===== src/rtl/mem_bridge.sv =====
`default_nettype none
// ============================================================================
// Module      : mem_bridge
// Description : Single-outstanding CPU-to-physical-memory bridge. It registers
//               one core read or write, runs the pmem request/response
//               handshake and returns a one-cycle cpu_resp. Optional watchdog
//               abort is enabled with the MEM_TIMEOUT_EN macro.
// Revision    : 1.0 - initial release
// ============================================================================
module mem_bridge #(
    parameter int unsigned TIMEOUT_CYCLES = 1023
) (
    input  logic        clk,
    input  logic        rst,
    input  logic        cpu_read,
    input  logic        cpu_write,
    input  logic [31:0] cpu_address,
    input  logic [31:0] cpu_wdata,
    input  logic [3:0]  cpu_mbe,
    output logic [31:0] cpu_rdata,
    output logic        cpu_resp,
    output logic        bus_err,
    output logic        pmem_read,
    output logic        pmem_write,
    output logic [31:0] pmem_address,
    output logic [31:0] pmem_wdata,
    output logic [3:0]  pmem_mbe,
    input  logic [31:0] pmem_rdata,
    input  logic        pmem_resp
);

    localparam logic [1:0] c_IDLE = 2'd0;
    localparam logic [1:0] c_BUSY = 2'd1;
    localparam logic [1:0] c_DONE = 2'd2;

    if ((TIMEOUT_CYCLES < 1) || (TIMEOUT_CYCLES > 65535)) begin : g_bad_timeout
        $error("mem_bridge: TIMEOUT_CYCLES out of range 1..65535");
    end

    logic [1:0]  r_state;
    logic [1:0]  w_next_state;
    logic        w_take_write;
    logic        w_take_read;
    logic        w_complete;
    logic        w_abort;
    logic        w_timeout;

    logic        r_pmem_read;
    logic        r_pmem_write;
    logic [31:0] r_pmem_address;
    logic [31:0] r_pmem_wdata;
    logic [3:0]  r_pmem_mbe;
    logic [31:0] r_cpu_rdata;
    logic        r_cpu_resp;

`ifdef MEM_TIMEOUT_EN
    localparam logic [15:0] c_TIMEOUT = 16'(TIMEOUT_CYCLES);

    logic [15:0] r_count;
    logic        r_bus_err;

    assign w_timeout = (r_count == c_TIMEOUT);

    // Counter restarts on every BUSY entry and only advances while waiting.
    always_ff @(posedge clk or negedge rst) begin
        if (!rst) begin
            r_count   <= 16'd0;
            r_bus_err <= 1'b0;
        end else begin
            if (w_take_write || w_take_read) begin
                r_count <= 16'd0;
            end else if ((r_state == c_BUSY) && !pmem_resp && !w_timeout) begin
                r_count <= r_count + 16'd1;
            end
            if (w_abort) begin
                r_bus_err <= 1'b1;
            end
        end
    end

    assign bus_err = r_bus_err;
`else
    assign w_timeout = 1'b0;
    assign bus_err   = 1'b0;
`endif

    always_ff @(posedge clk or negedge rst) begin
        if (!rst) begin
            r_state <= c_IDLE;
        end else begin
            r_state <= w_next_state;
        end
    end

    always_comb begin
        w_next_state = r_state;
        w_take_write = 1'b0;
        w_take_read  = 1'b0;
        w_complete   = 1'b0;
        w_abort      = 1'b0;
        case (r_state)
            c_IDLE: begin
                // A simultaneous read and write resolves to the write.
                if (cpu_write) begin
                    w_take_write = 1'b1;
                    w_next_state = c_BUSY;
                end else if (cpu_read) begin
                    w_take_read  = 1'b1;
                    w_next_state = c_BUSY;
                end
            end
            c_BUSY: begin
                if (pmem_resp) begin
                    w_complete   = 1'b1;
                    w_next_state = c_DONE;
                end else if (w_timeout) begin
                    w_abort      = 1'b1;
                    w_next_state = c_DONE;
                end
            end
            c_DONE: begin
                w_next_state = c_IDLE;
            end
            default: begin
                w_next_state = c_IDLE;
            end
        endcase
    end

    always_ff @(posedge clk or negedge rst) begin
        if (!rst) begin
            r_pmem_read    <= 1'b0;
            r_pmem_write   <= 1'b0;
            r_pmem_address <= 32'd0;
            r_pmem_wdata   <= 32'd0;
            r_pmem_mbe     <= 4'd0;
            r_cpu_rdata    <= 32'd0;
            r_cpu_resp     <= 1'b0;
        end else begin
            r_cpu_resp <= 1'b0;
            if (w_take_write) begin
                r_pmem_write   <= 1'b1;
                r_pmem_address <= {cpu_address[31:2], 2'b00};
                r_pmem_wdata   <= cpu_wdata;
                r_pmem_mbe     <= cpu_mbe;
            end else if (w_take_read) begin
                r_pmem_read    <= 1'b1;
                r_pmem_address <= {cpu_address[31:2], 2'b00};
                r_pmem_mbe     <= 4'hF;
            end
            if (w_complete) begin
                r_pmem_read  <= 1'b0;
                r_pmem_write <= 1'b0;
                r_cpu_resp   <= 1'b1;
                if (r_pmem_read) begin
                    r_cpu_rdata <= pmem_rdata;
                end
            end
            if (w_abort) begin
                r_pmem_read  <= 1'b0;
                r_pmem_write <= 1'b0;
                r_cpu_resp   <= 1'b1;
            end
        end
    end

    assign pmem_read    = r_pmem_read;
    assign pmem_write   = r_pmem_write;
    assign pmem_address = r_pmem_address;
    assign pmem_wdata   = r_pmem_wdata;
    assign pmem_mbe     = r_pmem_mbe;
    assign cpu_rdata    = r_cpu_rdata;
    assign cpu_resp     = r_cpu_resp;

endmodule
`default_nettype wire


===== config.mk =====
export PLATFORM = asap7
export DESIGN_NAME = mem_bridge
export DESIGN_NICKNAME = d
export VERILOG_FILES = /design/src/rtl/mem_bridge.sv
export SDC_FILE = /design/constraint.sdc
export NUM_CORES = 1
export LEC_CHECK = 0
export BUFFER_PORTS_ARGS = -buffer_cell BUFx2_ASAP7_75t_R
export CORE_ASPECT_RATIO = 1.4
export CORE_MARGIN = 0.5
export CORE_UTILIZATION = 54
export CORNER = TC
export DETAILED_ROUTE_END_ITERATION = 10
export GPL_TIMING_DRIVEN = 0
export PLACE_DENSITY = 0.87
export SLEW_MARGIN = 30
export SYNTH_ARGS = -nofsm -noshare
export SYNTH_HDL_FRONTEND = slang
export SYNTH_SLANG_ARGS = --single-unit
export TNS_END_PERCENT = 20

===== constraint.sdc =====
# times in ps, capacitances in fF
create_clock -name clk -period 530 [get_ports clk]
set_clock_uncertainty 15 [all_clocks]
set_input_delay 106 -clock clk [delete_from_list [all_inputs] [get_ports clk]]
set_output_delay 106 -clock clk [all_outputs]
set_load 1 [all_outputs]

; After elaboration in Yosys (flattened, before gate mapping)
; Cells that the tools add are included.
[totals]
ff_bits = 105
output_inout_bits = 104
wordCells = 40
[classes]
eq_ne = 4
muxes = 21
n_reduce_logical = 7
[op_table]
columns = operator, n
row1 = two-way mux 32 bit, 2
row2 = two-way mux 1 bit, 13
row3 = two-way mux 4 bit, 2
row4 = two-way mux 2 bit, 3
row5 = AND reduction 2 bit, 3
row6 = nonzero test 2 bit, 3
row7 = case mux 2 bit (2 select lines), 1
row8 = "!= test 3 bit, second input constant", 1
row9 = "equality test 2 x 1 -> 1 bit, second input constant", 1
row10 = zero test 2 bit, 1
row11 = "!= test 2 x 1 -> 1 bit, second input constant", 1
row12 = "!= test 2 bit, second input constant", 1

; Logic depth before layout (Yosys ltp)
; Gate-level depths: netlist of run 1.
[logic_depth]
ltp_word = 6
depth_mapped = 6
depth_no_buf = 3

; Worst setup path before layout of run 1
; No wires, ideal clock.
[synth_timing]
kind = input to register
start = input cpu_read
end = register r_pmem_address[10] (netlist: pmem_address[10])
t_arrival_ps = 211.4
path_slack_ps = 284.9
path_stages = 5
path_buffers = 2
path_cell_list = OA211x2 > BUFx12f > BUFx12f > NOR2x1 > AO21x2
[synth_between]
elab_chain_cells = 4
[synth_lines]
columns = item, line
row1 = from (decl), 15  ; input logic cpu_read,
row2 = two-way mux 1 bit, 107  ; end else if (cpu_read) begin
row3 = two-way mux 1 bit, 104  ; if (cpu_write) begin
row4 = two-way mux 1 bit, 101  ; case (r_state)
row5 = nonzero test 2 bit (no line), --
row6 = to (signal assigned), 143  ; r_pmem_address <= {cpu_address[31:2], 2'b00};
row7 = to (signal assigned), 148  ; r_pmem_address <= {cpu_address[31:2], 2'b00};
row8 = to (decl), 50  ; logic [31:0] r_pmem_address;
; No other way between the ends.
; A chain may end at the register's enable or synchronous reset.

; Final worst setup path of run 1
[layout_timing]
start = register r_pmem_read (netlist: pmem_read)
end = output pmem_read
[layout_lines]
columns = item, line
row1 = from (decl), 48  ; logic r_pmem_read;
row2 = from (signal assigned), 132  ; r_pmem_read <= 1'b0;
row3 = from (signal assigned), 147  ; r_pmem_read <= 1'b1;
row4 = from (signal assigned), 152  ; r_pmem_read <= 1'b0;
row5 = to (decl), 23  ; output logic pmem_read,
; No word-level cell between the ends.

==> results.cfg, run 1 <==
[timing]
rsz0062_at_grt = no
fin_setup_tns_ps = 0
finalHoldViolCount = 0
max_slew_margin = 0.703
tightest_slew_ps = 94.9
max_freq_ghz = 3.28
min_period_ps = 305
slew_violations = 0
setup_violations = 0
period_share = 0.575

[die]
num_rows = 48
core_um2 = 120
die_w_um = 10.3
die-area_um2 = 146
top_level_ports = 209
initial_utilization = 0.549
die_h_um = 14.1

[clock_network]
cts_tree = done
cts.sinks = 103
cts_setup_buffers = 0
clk_pin_slew_worst_paths_ps = 30
clockBufferDepth = 2
htree_levels = 3
clock-root-buffer = BUFx4
numCtsBuffers = 9
clk_latency_ps = 64
postCtsHoldBufs = 0
cts.repair.resized = 0

[setup_path]
critPathMaxStageDelay_ps = 76
r2r-start = r_state[0]
worstSetupStartpointType = flip-flop
r2r-end = pmem_address[21]
cp_num_buf_inv = 2
critical-path-slowest-cell = DFFASRHQNx1
crit_path_max_fanout = 3
ff2ff_setup_slack_ps = 288
ff2ff_path_depth = 6
cp-startpoint = pmem_read
cp-end-kind = output port
worstPathRequired_ps = 409
critPathTopFamily = flip-flops
cp_data_arrival_time_ps = 184
path_class = reg2out
crit_chain = INVx1 -> BUFx2
path_depth = 2
cp-endpoint = pmem_read

[place]
dp_cells = 849
hpwl_um = 1110
place_congestion = 0.565
portBuffers = 203

[flow_run]
drv_cap = 0

[power]
power.combinational.fraction = 0.449
ir_drop_mv = 3.42
total_power_mw = 0.991
clockPowerShare = 0.120
p_switching_mw = 0.325
swShare = 0.328
p_seq_frac = 0.431
internal_power_mw = 0.665
power_density_nw_per_um2 = 10900
p_leak_nw = 61.4

[logic_synthesis]
syn_avg_cell_area_um2 = 0.149
yosysWarnings = 1
yosysSeqAreaShare = 0.591
synth_top_area_share = 0.591
async_reset_ff_frac = 1.00
yosys-top-cells-count = INVx1, DFFASRHQNx1, AO21x1
yosysTopAreaCell = DFFASRHQNx1
synth_flop_cell = DFFASRHQNx1
synth.area.top_cells = DFFASRHQNx1, AO21x1, INVx1
syn_area_um2 = 66.0
yosys.cell_count.top_type = INVx1
yosysUniqueCellTypes = 22
synth_cells = 444
ys_ff_latch = 103

[finish]
diodes = 0
drive_gt1_frac = 0.414
fin_cells = 865
fin_nets = 869
areaGrowthSynthToFinish_pct = 37.2
fillers = 567

[route]
m2Wirelength_um = 409
num_vias = 4948
wl_m3_um = 674
drtIter0Drc = 100
routed-wl-m4_um = 180
post-route-drc-count = 0
wl_per_cell_um = 1.55
wl_um = 1340
vias_per_cell = 5.72
ant_nets = 0
firstDrtPassIters = 3

[global_routing]
grt_pass1_vias = 4985
overflow = 0
grt_usage = 0.118
grt_first_pass_wirelength_um = 2240
grt_max_degree = 45

[status]
status = finished, final reports clean

[hold_path]
hold_class = in2async
[sequential cells by signal, indices dropped and copies added (netlist names)]
register      flops
cpu_rdata        32
cpu_resp          1
pmem_address     30
pmem_mbe          4
pmem_read         1
pmem_wdata       32
pmem_write        1
r_state           2
[layer usage]
layer	vias up	GRT usage
M1	1882	-
M4	109	0.0433
M7	-	0
M6	0	0
M3	423	0.240
M5	2	0.0434
M2	2532	0.253
[cell type report]
cell class | instances | area (um^2) | area share
clock inverters | 4 | 0.350 | 0.00386
repair buffers | 205 | 15.6 | 0.172
flip-flops and latches | 103 | 39.0 | 0.431
inverters | 104 | 4.55 | 0.0502
multi-input cells | 208 | 19.1 | 0.210
plain buffers | 27 | 3.30 | 0.0364
well taps | 96 | 2.80 | 0.0309
clock buffers | 12 | 1.27 | 0.0140
tie cells | 106 | 4.64 | 0.0512
[power groups by stage]
stage / combinational, mW / sequential [mW] / clock (mW)
3_5_place_dp: 0.443 / 0.435 / 0
2_1_floorplan: 0.277 / 0.428 / 0
4_1_cts: 0.445 / 0.428 / 0.121
6_report: 0.444 / 0.427 / 0.119
3_3_place_gp: 0.435 / 0.432 / 0
5_1_grt: 0.468 / 0.433 / 0.127
[metrics by stage]
stage / setup slack, ps / hold WS [ps] / area [um^2] / utilization
final: 225 / 31.4 / 90.6 / 0.753
after global routing: 219 / 30.9 / 90.6 / 0.753
after floorplan: 285 / 56.7 / 70.6 / -
after CTS: 224 / 33.1 / 90.6 / 0.753
after detailed placement: 247 / 54.7 / 89.0 / 0.739
after global placement: 238 / 54.8 / 88.2 / 0.733
[cell families (layout without fill, tap and decap cells)]
kind of cell | Yosys count | in the layout | share of synthesized area
other | 2 | 106 | 0.00132
AND/OR/NAND/NOR | 104 | 104 | 0.140
AO/OA/AOI/OAI | 104 | 104 | 0.149
buffers and inverters | 131 | 352 | 0.119
flip-flops | 103 | 103 | 0.591
[cell usage in the layout, fill, tap and decap left out, drive strengths merged]
cell type / instances
INV: 108
AND3: 34
OR3: 1
NAND2: 1
AO21: 94
NAND3: 1
AND2: 34
TIEHI: 103
DFFASRHQN: 103
OA211: 2
OA21: 3
TIELO: 3
BUF: 244
OR2: 1
NOR2: 32
OAI21: 1
OA22: 4
[how the worst min path moves through the flow]
stage                              start                to  slack (ps)
after global routing                 rst  pmem_address[19]          31
final                                rst  pmem_address[19]          31
after CTS                            rst  pmem_address[19]          33
after floorplan             cpu_rdata[0]      cpu_rdata[0]          57
after detailed placement  pmem_wdata[22]    pmem_wdata[22]          55
after global placement     cpu_rdata[23]     cpu_rdata[23]          55
[worst register-to-register path: stages, from the launching register on]
cell and delay [ps]:
DFFASRHQNx1 64, BUFx6f 25, OA211x2 43, BUFx12f 25
BUFx12f 25, NOR2x1 11, AO21x2 17
(Power assumes the default switching activity.)
==> run 2: changes to the inputs <==
CORE_UTILIZATION = 50   (was 54)
PLACE_DENSITY = 0.82   (was 0.87)
clock period = 300 ps   (was 530 ps; I/O delays follow)
==> results.cfg, run 2 (synthesized netlist as in run 1, its figures left out) <==
[status]
status = finished, final reports clean

[global_routing]
grt_usage = 0.108
overflow = 0
grt_max_degree = 41
grt_pass1_vias = 4966
grt_first_pass_wirelength_um = 2160

[timing]
min_period_ps = 257
max_slew_margin = 0.723
rsz0062_at_grt = no
finalHoldViolCount = 0
setup_violations = 0
slew_violations = 0
period_share = 0.857
max_freq_ghz = 3.89
fin_setup_tns_ps = 0
tightest_slew_ps = 88.7

[finish]
areaGrowthSynthToFinish_pct = 41.3
fin_util = 0.715
final_common_cell = BUFx2
diodes = 0
fin_nets = 905
drive_gt1_frac = 0.439
fillers = 630
final_cell_mix = BUFx2, INVx1, DFFASRHQNx1, TIEHIx1, AO21x1
multi_input_area_um2 = 19.1
seqCellArea_um2 = 39.0

[setup_path]
cp_data_arrival_time_ps = 182
cp-end-kind = output port
crit_chain = INVx1 -> BUFx2
cp_num_buf_inv = 2
worstPathRequired_ps = 225
critical-path-slowest-cell = DFFASRHQNx1
critPathMaxStageDelay_ps = 75
critPathTopFamily = flip-flops
crit_path_max_fanout = 3
worstSetupStartpointType = flip-flop
path_class = reg2out

[place]
hpwl_um = 1100
portBuffers = 203
place_congestion = 0.570

[route]
firstDrtPassIters = 2
drtIter0Drc = 59
wl_um = 1380
ant_nets = 0
wl_per_cell_um = 1.52
num_vias = 5021
vias_per_cell = 5.55
post-route-drc-count = 0

[power]
power_density_nw_per_um2 = 18900
p_leak_nw = 63.9
power.combinational.fraction = 0.449
ir_drop_mv = 5.88
total_power_mw = 1.77
swShare = 0.322
p_seq_frac = 0.426
clockPowerShare = 0.125
p_switching_mw = 0.569
internal_power_mw = 1.20

[clock_network]
cts.sinks = 103
cts_setup_buffers = 0
numCtsBuffers = 9
clock-root-buffer = BUFx4
clockBufferDepth = 2
cts_tree = done
clk_latency_ps = 63
htree_levels = 3
clk_pin_slew_worst_paths_ps = 28

[hold_path]
hold_class = in2reg

[die]
die-area_um2 = 156
top_level_ports = 209
core_um2 = 130
die_w_um = 10.7
initial_utilization = 0.506
die_h_um = 14.6
num_rows = 50

[flow_run]
drv_cap = 0
-- run 2: cell types whose count changed in the layout (fill, tap and decap cells not counted), sizes merged --
cell	delta
BUF	+37
INV	-2
-- run 2: cell type report --
cell class / instances / area share
buffer: 27 / 0.0353
clock buffer: 13 / 0.0169
clock inverter: 2 / 0.00156
inverter: 104 / 0.0487
multi-input combinational: 208 / 0.204
sequential: 103 / 0.418
tap: 100 / 0.0312
tie: 106 / 0.0497
timing repair buffer: 241 / 0.194
-- run 2: timing repair --
action,CTS,global route
hold endpoints to repair,50,13
resized for setup,0,0
hold buffers,23,13
-- run 2: layer usage --
metal	share of wire	GRT usage	wire length (um)	vias to the layer above
M1	-	-	-	1953
M2	0.31	0.224	427	2567
M3	0.49	0.223	679	398
M4	0.13	0.0383	185	103
M5	0.062	0.0469	85	0
M6	0	0	0	0
M7	0	0	0	-
-- run 2: worst paths after layout --
path                                      from                to  slack (ps)  depth (start not counted)
worst max-delay path                 pmem_read         pmem_read          43                          2
worst min-delay path            pmem_rdata[17]     cpu_rdata[17]           7                          3
worst max register to register      r_state[0]  pmem_address[17]          59                          6
worst min register to register  pmem_wdata[28]    pmem_wdata[28]          54                          2
max in group asynchronous                  rst    pmem_wdata[16]         170                          4
min in group asynchronous                  rst  pmem_address[22]          18                          3
-- run 2: power by group through the flow --
stage | clock (mW) | sequential (mW) | combinational [mW]
floorplan | 0 | 0.756 | 0.489
global placement | 0 | 0.764 | 0.770
detailed placement | 0 | 0.767 | 0.782
CTS | 0.224 | 0.754 | 0.791
global route | 0.236 | 0.763 | 0.834
finish | 0.221 | 0.753 | 0.794
-- run 2: metrics by stage --
step / cells / instance area [um^2] / hold WS [ps] / worst slack [ps]
3_5_place_dp: 853 / 89.0 / 54.8 / 62.4
5_1_grt: 904 / 93.3 / 2.96 / 35.7
2_1_floorplan: 548 / 70.6 / 23.8 / 73.5
3_3_place_gp: 851 / 88.3 / 54.7 / 50.6
4_1_cts: 891 / 92.4 / 0.0120 / 42.0
6_report: 904 / 93.3 / 6.75 / 42.8
-- run 2: tightest hold or removal path: stages --
cell and delay (ps):
BUFx2 15, AND3x1 14, AO21x1 17
==> run 3: changes to the inputs <==
CORE_UTILIZATION = 45   (was 50)
PLACE_DENSITY = 0.78   (was 0.82)
clock period = 205 ps   (was 300 ps; I/O delays follow)
==> results.cfg, run 3 (synthesized netlist as in run 1, its figures left out) <==
[power]
power.combinational.fraction = 0.492
ir_drop_mv = 11.4
p_seq_frac = 0.395
power_density_nw_per_um2 = 26700
swShare = 0.325
clockPowerShare = 0.113
total_power_mw = 2.82
p_leak_nw = 79.4
p_switching_mw = 0.916
internal_power_mw = 1.90

[setup_path]
cp_data_arrival_time_ps = 279
crit_path_max_fanout = 6
cp-end-kind = flip-flop
ff2ff_setup_slack_ps = -40
r2r-start = r_state[1]
r2r-end = pmem_address[16]
path_class = reg2reg
ff2ff_path_depth = 6
worstSetupStartpointType = flip-flop
worstPathRequired_ps = 240

[global_routing]
grt_usage = 0.120
grt_max_degree = 43
top_usage_layer = M3
overflow = 0
use_m3 = 0.271
use_m4 = 0.0397
use_m2 = 0.241
grt_pass1_vias = 5798
grt_first_pass_wirelength_um = 2650

[clock_network]
cts_tree = done
cts.sinks = 103
clock-root-buffer = BUFx4
clk_latency_ps = 65
clockBufferDepth = 2
clk_pin_slew_worst_paths_ps = 28
numCtsBuffers = 9
htree_levels = 3

[finish]
drive_gt1_frac = 0.526
fillers = 600
areaGrowthSynthToFinish_pct = 59.7
final_cell_mix = BUFx2, BUFx3, INVx1, DFFASRHQNx1, TIEHIx1
final_common_cell = BUFx2
fin_nets = 1028
fin_area_um2 = 105
diodes = 0

[place]
placed_area_um2 = 89.2
hpwl_um = 1130
place_congestion = 0.549
portBuffers = 203

[route]
vias_per_cell = 5.72
drtIter0Drc = 113
ant_nets = 0
post-route-drc-count = 0
wl_um = 1750
wl_per_cell_um = 1.69
firstDrtPassIters = 4
num_vias = 5905

[hold_path]
hold_depth = 4
hold_class = in2reg
min_to = cpu_rdata[4]
worstHoldStart = pmem_rdata[4]

[die]
initial_utilization = 0.463
die_h_um = 15.3
core_um2 = 143
die-area_um2 = 172
top_level_ports = 209
num_rows = 52
die_w_um = 11.2

[timing]
period_share = 1.19
rsz0062_at_grt = yes
final.setup.worst_slack_ps = -39.7
setup_violations = 195
slew_violations = 0
max_freq_ghz = 4.09
finalHoldViolCount = 0
tightest_slew_ps = 106
min_period_ps = 245
fin_setup_tns_ps = -4292
max_slew_margin = 0.669

[status]
status = complete, but fails checks
violations = setup timing

[flow_run]
drv_cap = 0
## run 3: cell count changes in the layout (fill, tap and decap cells not counted), sizes merged
cell,change
BUF,+122
INV,+2
## run 3: cell type report
type	count	area, um^2	area share
repair buffers	364	29.1	0.276
tie cells	106	4.64	0.0440
well taps	104	3.03	0.0287
plain buffers	27	3.81	0.0361
multi-input cells	208	19.6	0.186
clock inverters	4	0.350	0.00332
clock buffers	12	1.34	0.0127
flip-flops and latches	103	39.0	0.370
inverters	104	4.56	0.0433
## run 3: timing repair
action | 4_1_cts | 5_1_grt
resized for setup | 114 | 24
endpoints found under the hold margin | 124 | 10
pin swaps | 1 | 13
cloned | 3 | 3
endpoints found under the setup margin | 197 | 199
hold buffers | 138 | 10
setup buffers | 2 | 3
## run 3: critical path: stages (launching register included)
cell and delay (ps):
DFFASRHQNx1 64, BUFx6f 25, OA211x2 45, BUFx12f 25, BUFx6f 23, NOR2x1 11, AO21x2 18
## run 3: per-layer routing
| metal | wire, um | vias to the layer above |
|---|---|---|
| M3 | 924 | 593 |
| M6 | 0 | 0 |
| M1 | - | 2200 |
| M2 | 493 | 3013 |
| M5 | 74 | 0 |
| M4 | 252 | 99 |
| M7 | 0 | - |
## run 3: power by group through the flow
stage                     clock network, mW  logic (mW)  registers [mW]
after floorplan                           0       0.716            1.11
after global placement                    0        1.13            1.12
after detailed placement                  0        1.15            1.12
after CTS                             0.323        1.34            1.10
after global routing                  0.341        1.44            1.13
final                                 0.318        1.39            1.11
## run 3: how the worst max path moves through the flow
stage	start	end	slack (ps)
2_1_floorplan	r_state[1]	pmem_address[10]	-21
3_5_place_dp	r_state[1]	pmem_address[17]	-32
6_report	r_state[1]	pmem_address[16]	-40
3_3_place_gp	r_state[1]	pmem_address[21]	-29
4_1_cts	pmem_read	pmem_read	-35
5_1_grt	r_state[1]	pmem_address[18]	-45
## run 3: through the flow
| step | hold slack [ps] | cells | utilization | setup slack (ps) |
|---|---|---|---|---|
| 6_report | 5.20 | 1032 | 0.740 | -39.7 |
| 4_1_cts | 1.60 | 1016 | 0.725 | -34.9 |
| 3_3_place_gp | 50.9 | 855 | 0.620 | -29.1 |
| 3_5_place_dp | 41.5 | 857 | 0.626 | -31.9 |
| 5_1_grt | -0.00699 | 1032 | 0.740 | -44.9 |
| 2_1_floorplan | 4.84 | 548 | - | -21.5 |
